===== config.mk =====
export PLATFORM = ihp-sg13g2
export DESIGN_NAME = led_pattern_gen
export DESIGN_NICKNAME = d
export VERILOG_FILES = /design/src/rtl/led_pattern_gen.sv
export SDC_FILE = /design/constraint.sdc
export NUM_CORES = 1
export LEC_CHECK = 0
export BUFFER_PORTS_ARGS = -buffer_cell sg13g2_buf_2
export CAP_MARGIN = 40
export CORE_ASPECT_RATIO = 1.25
export CORE_MARGIN = 30
export CORE_UTILIZATION = 30
export DETAILED_ROUTE_END_ITERATION = 10
export GPL_ROUTABILITY_DRIVEN = 0
export PLACE_DENSITY = 0.47
export SLEW_MARGIN = 20
export SYNTH_ARGS = -nofsm -noshare
export SYNTH_HDL_FRONTEND = slang
export SYNTH_SLANG_ARGS = --single-unit

===== constraint.sdc =====
create_clock -name clk -period 2 [get_ports clk]
set_clock_uncertainty 0.2 [all_clocks]
set_input_delay 0.1 -clock clk [delete_from_list [all_inputs] [get_ports clk]]
set_output_delay 0.1 -clock clk [all_outputs]
set_load 0.05 [all_outputs]

===== src/rtl/led_pattern_gen.sv =====
// LED pattern generator: prescaled count, scan, PWM-breathe and blank patterns.
// Latency: tick and the updated leds appear together one edge after the step; no backpressure (enable freezes all state).
module led_pattern_gen #(
  parameter int NUM_LEDS = 8,
  parameter int DIV_W    = 26,
  parameter int PWM_W    = 8
) (
  input  logic                clk,
  input  logic                rst,
  input  logic                enable,
  input  logic [1:0]          mode,
  input  logic [DIV_W-1:0]    div,
  output logic [NUM_LEDS-1:0] leds,
  output logic                tick
);

  localparam int POS_W = (NUM_LEDS > 1) ? $clog2(NUM_LEDS) : 1;
  localparam logic [POS_W-1:0] POS_MAX = POS_W'(NUM_LEDS - 1);
  localparam logic [PWM_W-1:0] LVL_MAX = '1;

  typedef enum logic [1:0] {
    MODE_COUNT   = 2'b00,
    MODE_SCAN    = 2'b01,
    MODE_BREATHE = 2'b10,
    MODE_BLANK   = 2'b11
  } mode_e;

  logic [DIV_W-1:0]    pc_q, pc_d;
  logic [PWM_W-1:0]    pwm_q, pwm_d;
  logic [NUM_LEDS-1:0] cnt_q, cnt_d;
  logic [POS_W-1:0]    pos_q, pos_d;
  logic                dir_up_q, dir_up_d;
  logic [PWM_W-1:0]    level_q, level_d;
  logic                ramp_up_q, ramp_up_d;
  mode_e               mode_q, mode_d;
  logic                tick_q, tick_d;
  logic [NUM_LEDS-1:0] leds_q, leds_d;

  always_ff @(posedge clk or posedge rst) begin
    if (rst) begin
      pc_q      <= '0;
      pwm_q     <= '0;
      cnt_q     <= '0;
      pos_q     <= '0;
      dir_up_q  <= 1'b1;
      level_q   <= '0;
      ramp_up_q <= 1'b1;
      mode_q    <= MODE_COUNT;
      tick_q    <= 1'b0;
      leds_q    <= '0;
    end else begin
      pc_q      <= pc_d;
      pwm_q     <= pwm_d;
      cnt_q     <= cnt_d;
      pos_q     <= pos_d;
      dir_up_q  <= dir_up_d;
      level_q   <= level_d;
      ramp_up_q <= ramp_up_d;
      mode_q    <= mode_d;
      tick_q    <= tick_d;
      leds_q    <= leds_d;
    end
  end

  always_comb begin
    pc_d      = pc_q;
    pwm_d     = pwm_q;
    cnt_d     = cnt_q;
    pos_d     = pos_q;
    dir_up_d  = dir_up_q;
    level_d   = level_q;
    ramp_up_d = ramp_up_q;
    mode_d    = mode_q;
    tick_d    = 1'b0;
    leds_d    = leds_q;

    if (enable) begin
      pwm_d = pwm_q + 1'b1;
      // >= rather than == so lowering div below pc ticks immediately
      if (pc_q >= div) begin
        tick_d = 1'b1;
        pc_d   = '0;
        if (mode_e'(mode) != mode_q) begin
          mode_d    = mode_e'(mode);
          cnt_d     = '0;
          pos_d     = '0;
          dir_up_d  = 1'b1;
          level_d   = '0;
          ramp_up_d = 1'b1;
        end else begin
          case (mode_q)
            MODE_COUNT: cnt_d = cnt_q + 1'b1;
            MODE_SCAN: begin
              if (NUM_LEDS > 1) begin
                if (dir_up_q) begin
                  if (pos_q == POS_MAX) begin
                    dir_up_d = 1'b0;
                    pos_d    = pos_q - 1'b1;
                  end else begin
                    pos_d = pos_q + 1'b1;
                  end
                end else begin
                  if (pos_q == '0) begin
                    dir_up_d = 1'b1;
                    pos_d    = pos_q + 1'b1;
                  end else begin
                    pos_d = pos_q - 1'b1;
                  end
                end
              end
            end
            MODE_BREATHE: begin
              if (ramp_up_q) begin
                if (level_q == LVL_MAX) begin
                  ramp_up_d = 1'b0;
                  level_d   = level_q - 1'b1;
                end else begin
                  level_d = level_q + 1'b1;
                end
              end else begin
                if (level_q == '0) begin
                  ramp_up_d = 1'b1;
                  level_d   = level_q + 1'b1;
                end else begin
                  level_d = level_q - 1'b1;
                end
              end
            end
            default: ;
          endcase
        end
      end else begin
        pc_d = pc_q + 1'b1;
      end

      // leds follow next-state so they line up with tick at the same edge
      case (mode_d)
        MODE_COUNT:   leds_d = cnt_d;
        MODE_SCAN:    leds_d = NUM_LEDS'(1) << pos_d;
        MODE_BREATHE: leds_d = {NUM_LEDS{pwm_d < level_d}};
        default:      leds_d = '0;
      endcase
    end
  end

  assign leds = leds_q;
  assign tick = tick_q;

endmodule


# [Word level (Yosys, flattened, before mapping)]
# Index checks and enable logic that the tools add are counted.
[totals] reg_bits=66 out_inout_bits=9 inputBits=31 elab_cells=69
[classes] muxes=34 magnitude_cmp=2 n_reduce_logical=8 n_eq_ne=7 addsub=7 shifts=1
[op_table] operator="8-bit two-way mux" count=10
[op_table] operator="26-bit by 1-bit adder with 26-bit output, second input constant" count=1
[op_table] operator="26-bit greater-or-equal comparator" count=1
[op_table] operator="26-bit two-way mux" count=1
[op_table] operator="8-bit by 1-bit adder with 8-bit output, second input constant" count=3
[op_table] operator="8-bit one-hot mux with 3 select lines" count=1
[op_table] operator="3-bit two-way mux" count=7
[op_table] operator="1-bit two-way mux" count=12
[op_table] operator="8-bit == test, second input constant" count=1
[op_table] operator="8-bit logical NOT" count=1
[op_table] operator="8-bit less-than comparator" count=1
[op_table] operator="1-bit by 3-bit << shifter with 8-bit output, first input constant" count=1
[op_table] operator="8-bit by 1-bit subtractor with 8-bit output, second input constant" count=1
[op_table] operator="2-bit two-way mux" count=3
[op_table] operator="3-bit AND reduction" count=2
[op_table] operator="2-bit by 1-bit == test with 1-bit output, second input constant" count=2
[op_table] operator="2-bit == test, second input constant" count=2
[op_table] operator="2-bit logical NOT" count=2
[op_table] operator="2-bit nonzero test" count=2
[op_table] operator="3-bit by 1-bit adder with 3-bit output, second input constant" count=1
[op_table] operator="3-bit == test, second input constant" count=1
[op_table] operator="3-bit logical NOT" count=1
[op_table] operator="3-bit by 1-bit subtractor with 3-bit output, second input constant" count=1
[op_table] operator="2-bit != test" count=1

# [Depth between registers and ports, before layout]
# Gate-level depths: netlist (run 1).
[logic_depth] ltp_word=9 depth_mapped=14 mapped_depth_nobuf=11

# [Worst setup path before layout (run 1)]
# OpenSTA, ideal clock, no wires.
[synth_path] path_type="register to register" start="reg pc_q[13]" end="reg leds_q[7] (netlist: leds[7])" setup_slack_ns=-0.031 stages_incl_launch_ff=14 path_buffers=3 setup_time_ns=0.139 period_less_slack_ns=2.031 required_time_ns=1.661 arrival_ns=1.692 path_cell_list="dfrbpq_1 > buf_8 > xnor2_1 > nand4_1 > nor4_2 > nand3b_1 > a21oi_2 > or3_1 > buf_4 > mux2_1 > a221oi_1 > buf_1 > and3_1 > a221oi_1"
[synth_via] elab_chain_cells=5
[synth_lines] element="start: declaration" line="28" source="logic [DIV_W-1:0] pc_q, pc_d;"
[synth_lines] element="start signal: assignment" line="52" source="pc_q <= pc_d;"
[synth_lines] element="26-bit greater-or-equal comparator (*)" line="80" source="if (pc_q >= div) begin"
[synth_lines] element="8-bit two-way mux (tied with other cells)" line="80"
[synth_lines] element="8-bit two-way mux (tied with other cells)" line="77" source="if (enable) begin"
[synth_lines] element="8-bit less-than comparator (tied with other cells)" line="140" source="MODE_BREATHE: leds_d = {NUM_LEDS{pwm_d < level_d}};"
[synth_lines] element="8-bit one-hot mux with 3 select lines (*)" line="137" source="case (mode_d)"
[synth_lines] element="end signal: assignment" line="61" source="leds_q <= leds_d;"
[synth_lines] element="end: declaration" line="37" source="logic [NUM_LEDS-1:0] leds_q, leds_d;"
# Every way passes the cells marked *; elsewhere a longest branch is shown, timed or not. The select of a mux whose other input is x is not followed.
# A chain may end at the register's enable or synchronous reset.

# [Final worst setup path (run 1)]
[layout_path] start="reg pc_q[9]" end="reg leds_q[0] (netlist: leds[0])"
# The elaborated chain is that of the path after synthesis.

==> results of run 1 <==
-- layout by cell type, fill, tap and decap left out, types with 27 or more instances in the layout --
cell type and n:
nor2_2 27, o21ai_1 57, buf_2 63, dfrbpq_1 63
nand2b_1 30, buf_1 177, xnor2_1 34, nor2_1 34
inv_1 61, nand2_1 35, a21oi_1 31
-- power by group through the flow --
| stage | Clock [uW] | Sequential, uW | Combinational [uW] |
|---|---|---|---|
| floorplan | 0 | 2510 | 1250 |
| global placement | 0 | 2470 | 1780 |
| detailed placement | 0 | 2470 | 1790 |
| CTS | 1760 | 2460 | 1840 |
| global route | 1820 | 2490 | 2110 |
| finish | 1720 | 2450 | 1910 |
-- worst paths after layout --
kind / start / end / slack, ns / depth (start not counted)
setup / recovery: pc_q[9] / leds[0] / -0.16 / 14
hold / removal: pwm_q[7] / pwm_q[7] / 0.09 / 1
setup reg to reg: pc_q[9] / leds[0] / -0.16 / 14
hold reg to reg: pwm_q[7] / pwm_q[7] / 0.09 / 1
max in group asynchronous: rst / pc_q[14] / 0.79 / 5
min in group asynchronous: rst / pc_q[2] / 0.34 / 3
-- metal layers --
layer   vias to the layer above  routed length, microns  global-route usage (%)
Metal5                        -                       0                       0
Metal4                        0                     625                   0.180
Metal3                      112                    8510                    7.35
Metal2                     2418                   12400                    13.6
Metal1                     2854                       -                       -
-- cell families after synthesis --
logic type	count (synthesis)	share of synthesized area, %
xor+xnor	52	7.99
compound gates	139	15.6
flops	66	34.2
mux	15	2.88
simple gates	298	29.5
buf+inv	103	9.87
-- critical path: stages, from the launching register on --
cell,delay (ns)
dfrbpq_1,0.19
nor2b_1,0.15
nor4_2,0.08
buf_2,0.09
a221oi_1,0.14
buf_2,0.12
a21oi_2,0.07
or3_2,0.22
buf_8,0.11
buf_16,0.08
buf_8,0.07
mux2_1,0.14
nand3_1,0.11
and3_1,0.11
a221oi_1,0.13
-- per-stage QoR --
step	instances	total power, uW	area (sq um)	setup TNS [ns]
finish	918	6080	12500	-5.85
global route	918	6420	12500	-12.84
CTS	906	6050	12000	-1.88
detailed placement	854	4260	10800	-7.59
global placement	854	4240	10800	-4.73
floorplan	673	3760	9450	0
-- layout make-up --
| cell class | count | share of cell area (%) |
|---|---|---|
| sequential | 66 | 25.9 |
| clock inverter | 14 | 0.609 |
| timing repair buffer | 269 | 21.7 |
| multi-input combinational | 504 | 43.7 |
| clock buffer | 17 | 5.99 |
| inverter | 48 | 2.13 |
-- flip-flops by register name, indices dropped and copies added (netlist names) --
register / count
mode_q: 2
level_q: 8
tick: 1
leds: 8
pos_q: 3
pc_q: 26
cnt_q: 8
pwm_q: 8
ramp_up_q: 1
dir_up_q: 1
-- repair_timing --
action | 4_1_cts | 5_1_grt
hold endpoints to repair | 10 | 0
gates cloned | 0 | 0
hold buffers | 4 | 0
resized for setup | 33 | 61
pin swaps | 35 | 33
setup buffers | 18 | 19
setup endpoints to repair | 52 | 58
==> metrics.txt, run 1 <==
final setup margin=-0.156 ns; max_cap viols=0; kind of critical path=flop to flop; number of fill cells=2013; Internal Power=4310 uW; Tot GR Track Use=5.10%; storage element area=0.00324 sq mm; Final ANT Viol Nets=0; CTS root buffer=buf_8; failing checks=max-fanout violations, negative setup slack; Final Slew Violations=0; IO buf count=39; # DRC=0; H-tree levels=4; peak supply drop=5.40 mV; vias per inst=5.86; CP required=1.96 ns; final net count=937; Setup violations, final=53; status=finished, violations left; Crit. End Element=flop; Worst-path clk slew=0.03 ns; post-layout utilization of the core=40.2%; Seq pwr share=40.3%; initial drt markers=255; final hold slack=0.0887 ns; Cell Area, Synth=0.00945 sq mm; first-pass GRT wire length=33800 microns; area delta synth->final=32.4%; final hold vios=0; power density cells=486 mW/mm^2; power share of the combinational group=31.3%; vias in the first global route=5390; Die Ht=258 microns; crit path time final=2.16 ns; initial antenna violation count=0; Arrival @ worst endpoint=2.12 ns; largest cells by area after synthesis=dfrbpq_1 34%, o21ai_1 5.5%, xnor2_1 5.2%; Worst Setup Start Kind=flop; ys flop type=dfrbpq_1; tap cells=0; Synth warnings=1; sequential share of the synthesized area=34.2%; Post-Syn Area per Cell=14.0 sq um; Clk network pwr share=28.3%; via count=5384; Yosys top cell area share=34.2%; Boundary Pins=40; Num CTS Buffers=17; worst skew pair latency=0.30 ns; share of cells above drive strength 1=18.1%; fmax=464 MHz; largest net degree at the start of global routing=17; DP HPWL=17200 microns; CTS Sinks=66; CP max FO=6; Net Count, Synth=704; Die Area=0.0565 sq mm; Setup WS pre-CTS=-0.219 ns; area of the multi-input gates=0.00547 sq mm; most frequent cell after synthesis=dfrbpq_1; initial core utilization=30.3%; total congestion overflow=0; diode count=0; CTS tree=built; routed wire length=21600 microns; Yosys cell types=37; top post-synthesis cells by count=66 x dfrbpq_1, 57 x nor2_1, 57 x o21ai_1; max-fanout violation count=1; Yosys reg bits=66; Worst-Margin Slew=0.290 ns; DRT Pass-1 Iters=4; Die W=219 microns; routed len/inst=23.5 microns; Hold Path Class=flop to flop; Sw Share=29.1%; Syn Inst Count=673; unrepaired setup endpoints after global routing=true; core area=0.0311 sq mm; row cnt=52; Max clock buf depth=2; share of the clock period used by the worst path=108%; Rel. slew slack=88.5%; cell accounting for the most synthesized area=dfrbpq_1; leak pwr=1.23 uW; sw power=1770 uW
Power figures use the tool's default switching activity.
==> inputs of run 2 (changes only) <==
--- a/config.mk
+++ b/config.mk
@@ -12,7 +12,6 @@
 export CORE_UTILIZATION = 30
 export DETAILED_ROUTE_END_ITERATION = 10
 export GPL_ROUTABILITY_DRIVEN = 0
-export PLACE_DENSITY = 0.47
 export SLEW_MARGIN = 20
 export SYNTH_ARGS = -nofsm -noshare
 export SYNTH_HDL_FRONTEND = slang
==> metrics.txt, run 2 (synthesized netlist as in run 1, its figures left out) <==
via count=5385 (+0.019%); Internal Power=4280 uW (-0.55%); Hold Path Class=input pin to flop; max_cap viols=0 (unchanged); total congestion overflow=0 (unchanged); Num CTS Buffers=17 (unchanged); DRT Pass-1 Iters=4 (unchanged); Slowest Stage Delay on Critical Path=0.18 ns (-0.04 ns); CTS Sinks=66 (unchanged); Crit. End Element=flop; Rel. slew slack=88.4% (about the same); share of the clock period used by the worst path=106% (-1.9 points); CTS root buffer=buf_8; power density cells=498 mW/mm^2 (+2.4%); Max clock buf depth=2 (unchanged); Arrival @ worst endpoint=2.07 ns (-0.05 ns); final net count=915 (-2.3%); # DRC=0 (unchanged); CP top delay family=compound AO/OA/AOI/OAI gates; share of cells above drive strength 1=16.5% (-1.6 points); Die Area=0.0565 sq mm (unchanged); most common cell after layout, fill and taps aside=buf_1; Boundary Pins=40 (unchanged); Worst-Margin Slew=0.291 ns (+0.00114 ns); crit path time final=2.12 ns (-0.0384 ns); routed wire length=20400 microns (-5.4%); Worst Setup Start Kind=flop; kind of critical path=flop to flop; Setup violations, final=12 (-77%); routed len/inst=22.8 microns (-3.0%); Placement Cell Area=0.0107 sq mm (-0.91%); most frequent cells in the layout=164 x buf_1, 60 x inv_1, 59 x dfrbpq_1; peak supply drop=6.47 mV (+20%); Seq pwr share=40.7% (+0.4 points); worst skew pair latency=0.30 ns (about the same); final hold vios=0 (unchanged); hold path cells=4 (+3); final setup margin=-0.117 ns (+0.0384 ns); final hold slack=0.0222 ns (-0.0666 ns); vias in the first global route=5274 (-2.2%); largest net degree at the start of global routing=17 (unchanged); sw power=1770 uW (-0.22%); CP required=1.95 ns (about the same); tap cells=0 (unchanged); max-fanout violation count=1 (unchanged); DP HPWL=15800 microns (-8.1%); fin cells=896 (-2.4%); Final ANT Viol Nets=0 (unchanged); initial antenna violation count=0 (unchanged); Setup WS pre-CTS=-0.226 ns (-0.00612 ns); diode count=0 (unchanged); unrepaired setup endpoints after global routing=true; first-pass GRT wire length=32300 microns (-4.5%); power share of the combinational group=30.6% (-0.7 points); Worst path slowest cell=dfrbpq_1; Die Ht=258 microns (unchanged); area delta synth->final=28.7%; initial core utilization=30.3% (unchanged); Bufs and invs on worst path=5 (unchanged); Crit path top cell by count=a221oi_1; CP max FO=8 (+2); failing checks=max-fanout violations, negative setup slack; Worst-path clk slew=0.03 ns (about the same); row cnt=52 (unchanged); most flop-heavy register=pc_q; Sw Share=29.2% (+0.068 points); Die W=219 microns (unchanged); vias per inst=6.01 (+2.5%); Final Slew Violations=0 (unchanged); Clk network pwr share=28.7% (+0.4 points); IO buf count=39 (unchanged); leak pwr=1.26 uW (+1.9%); status=finished, violations left; max reg flops=26 (unchanged); initial drt markers=248 (-2.7%); Final Instance Area=0.0122 sq mm (-2.8%); cell chain of the critical path=xnor2_1, o21ai_1, buf_1, nor2_2, a221oi_1, buf_2, a21oi_2, buf_2, nor3_2, buf_8, mux2_1, a221oi_1, o21ai_1, buf_4, a221oi_1; core area=0.0311 sq mm (unchanged); H-tree levels=4 (unchanged); CTS tree=built; fmax=472 MHz (+1.8%); CP Depth=15 (+1); Worst Reg2Reg Path Length in Cells=15 (+1); Tot GR Track Use=4.84% (-0.26 points); placed insts=842 (-1.4%)
## run 2: cell count changes in the layout (fill, tap and decap cells not counted), sizes merged
| cell | delta |
|---|---|
| dlygate4sd3 | -1 |
| buf | -21 |
## run 2: metrics by stage
step                      setup TNS (ns)  utilization (%)  power [uW]
after global placement             -6.02             34.2        4190
after floorplan                        0                -        3760
after CTS                         -0.879             37.4        5980
after detailed placement           -8.08             34.2        4210
after global routing               -3.60             39.1        6380
final                             -0.812             39.1        6050
## run 2: path summary, 6_finish.rpt
kind	start	endpoint	slack, ns
setup / recovery	pc_q[8]	leds[6]	-0.12
hold / removal	mode[1]	mode_q[1]	0.02
setup reg to reg	pc_q[8]	leds[6]	-0.12
hold reg to reg	pwm_q[7]	pwm_q[7]	0.09
max in group asynchronous	rst	cnt_q[7]	0.77
min in group asynchronous	rst	pc_q[8]	0.34
## run 2: cell type report
cell class / count / area [sq um]
clock inverter: 14 / 76.2
clock buffer: 17 / 749
inverter: 48 / 269
multi-input combinational: 504 / 5430
fill: 1987 / 19000
timing repair buffer: 247 / 2390
sequential: 66 / 3250
## run 2: metal layers
layer / track usage [%] / vias to the layer above / routed length [microns]
Metal1: - / 2803 / -
Metal2: 13.7 / 2435 / 11700
Metal3: 6.46 / 147 / 7780
Metal4: 0.0391 / 0 / 961
Metal5: 0 / - / 0
## run 2: worst min-delay path, delay by kind of cell
kind / cells / cell delay (ns)
muxes: 1 / 0.13
buffers and inverters: 3 / 0.25
## run 2: power by group through the flow
stage	combinational, uW	clock, uW	sequential, uW
2_1_floorplan	1250	0	2510
3_3_place_gp	1730	0	2460
3_5_place_dp	1740	0	2470
4_1_cts	1770	1760	2450
5_1_grt	2050	1830	2500
6_report	1850	1740	2460
## run 2: repair_timing
item / 4_1_cts / 5_1_grt
endpoints found under the setup margin: 53 / 53
resized for setup: 13 / 57
pin swaps: 15 / 32
hold buffers: 3 / 0
setup buffers: 7 / 13
endpoints found under the hold margin: 10 / 0
gates cloned: 0 / 0
==> inputs of run 3 (changes only) <==
==> constraint.sdc (replaced) <==
create_clock -name clk -period 1.8 [get_ports clk]
set_clock_uncertainty 0.2 [all_clocks]
set_input_delay 0.09 -clock clk [delete_from_list [all_inputs] [get_ports clk]]
set_output_delay 0.09 -clock clk [all_outputs]
set_load 0.05 [all_outputs]
==> metrics.txt, run 3 (synthesized netlist as in run 1, its figures left out) <==
final hold slack=0.0363 ns (+0.0141 ns); share of the clock period used by the worst path=119% (+13 points); Arrival @ worst endpoint=2.11 ns (+0.04 ns); status=finished, violations left; area delta synth->final=32.5%; final setup margin=-0.345 ns (-0.228 ns); Worst Setup Start Kind=flop; Metal2 Usage GRT=13.2% (-0.53 points); FF-to-FF Start=pc_q[20]; failing checks=max-fanout violations, negative setup slack; DRT Pass-1 Iters=4 (unchanged); CTS tree=built; routed wire length=20800 microns (+1.8%); total congestion overflow=0 (unchanged); Die Ht=258 microns (unchanged); most flop-heavy register=pc_q; max_cap viols=0 (unchanged); # DRC=0 (unchanged); Placement Cell Area=0.0109 sq mm (+2.6%); routed len/inst=22.3 microns (-2.1%); CP max FO=8 (unchanged); Tot GR Track Use=4.87% (+0.032 points); Most Used Layer, Global Route=Metal2; Worst-Margin Slew=0.251 ns (-0.0401 ns); H-tree levels=4 (unchanged); power density cells=548 mW/mm^2 (+10%); Setup violations, final=56 (+44); Metal3 Track Usage GR=6.94% (+0.48 points); Worst Setup SP=pc_q[20]; vias per inst=5.79 (-3.7%); vias in the first global route=5150 (-2.4%); CTS root buffer=buf_8; row cnt=52 (unchanged); core area=0.0311 sq mm (unchanged); initial drt markers=295 (+19%); fin cells=932 (+4.0%); Num CTS Buffers=17 (unchanged); Die W=219 microns (unchanged); most frequent cells in the layout=185 x buf_1, 74 x buf_2, 63 x dfrbpq_1; initial core utilization=30.3% (unchanged); min-delay src=enable; kind of critical path=flop to flop; Rel. slew slack=90.0% (+1.6 points); via count=5396 (+0.20%); worst skew pair latency=0.30 ns (about the same); largest net degree at the start of global routing=17 (unchanged); Worst-path clk slew=0.03 ns (about the same); Setup WS pre-CTS=-0.359 ns (-0.134 ns); Hold Path Class=input pin to flop; fmax=466 MHz (-1.3%); CP required=1.76 ns (-0.19 ns); first-pass GRT wire length=32100 microns (-0.58%); most common cell after layout, fill and taps aside=buf_1; Boundary Pins=40 (unchanged); Final Power=6860 uW (+13%); crit path time final=2.14 ns (+0.0277 ns); max-fanout violation count=1 (unchanged); storage element area=0.00324 sq mm (-0.22%); initial antenna violation count=0 (unchanged); area of the multi-input gates=0.00552 sq mm (+1.7%); unrepaired setup endpoints after global routing=true; tap cells=0 (unchanged); IO buf count=39 (unchanged); max reg flops=26 (unchanged); leak pwr=1.24 uW (-1.5%); CTS Sinks=66 (unchanged); Metal4 usage=0.0938% (+0.055 points); Max clock buf depth=2 (unchanged); Crit. End Element=flop; placed insts=877 (+4.2%); diode count=0 (unchanged); Final Instance Area=0.0125 sq mm (+3.0%); share of cells above drive strength 1=18.9% (+2.4 points); final net count=951 (+3.9%); Final Slew Violations=0 (unchanged); final hold vios=0 (unchanged); Die Area=0.0565 sq mm (unchanged); DP HPWL=15900 microns (+0.46%); peak supply drop=8.70 mV (+34%); number of fill cells=1977 (-0.50%); Final ANT Viol Nets=0 (unchanged)
## run 3: worst paths after layout
kind | endpoint | slack, ns | cells past startpoint
max | leds[4] | -0.34 | 13
min | pc_q[2] | 0.04 | 7
max reg2reg | leds[4] | -0.34 | 13
min reg2reg | pwm_q[7] | 0.09 | 1
max in group asynchronous | cnt_q[1] | 0.63 | 5
min in group asynchronous | pc_q[9] | 0.26 | 3
## run 3: layout make-up
class | count | area share, %
multi-input cells | 504 | 44.1
clock buffers | 17 | 5.99
inverters | 48 | 2.13
repair buffers | 283 | 21.3
clock inverters | 14 | 0.609
flip-flops and latches | 66 | 25.9
## run 3: stage by stage
stage | TNS, ns | util, %
floorplan | -1.26 | -
global placement | -13.24 | 35.1
detailed placement | -14.23 | 35.1
CTS | -7.45 | 38.8
global route | -21.49 | 40.2
finish | -10.59 | 40.2
## run 3: critical path, stage by stage (launching register included)
cell,delay (ns)
dfrbpq_2,0.19
xor2_1,0.12
nor3_2,0.07
a221oi_1,0.19
nor4_2,0.10
a21o_1,0.13
or3_2,0.24
buf_8,0.11
buf_16,0.08
buf_16,0.07
mux2_1,0.14
nand3_1,0.14
and3_1,0.11
a221oi_1,0.12
## run 3: power breakdown
group	switching [uW]	internal, uW
clock	575	1350
combinational	1230	965
sequential	207	2530
total	2020	4850
## run 3: routing by layer
layer	vias to the layer above	wire length, microns
Metal3	144	8200
Metal4	0	775
Metal5	-	0
Metal2	2378	11800
Metal1	2874	-
## run 3: timing repair
action                                 in CTS  in global routing
endpoints found under the hold margin       7                  0
pin swaps                                  23                 50
gates resized for setup                    33                 52
hold buffers                                4                  0
setup endpoints to repair                  58                 58
setup buffers                              13                 13
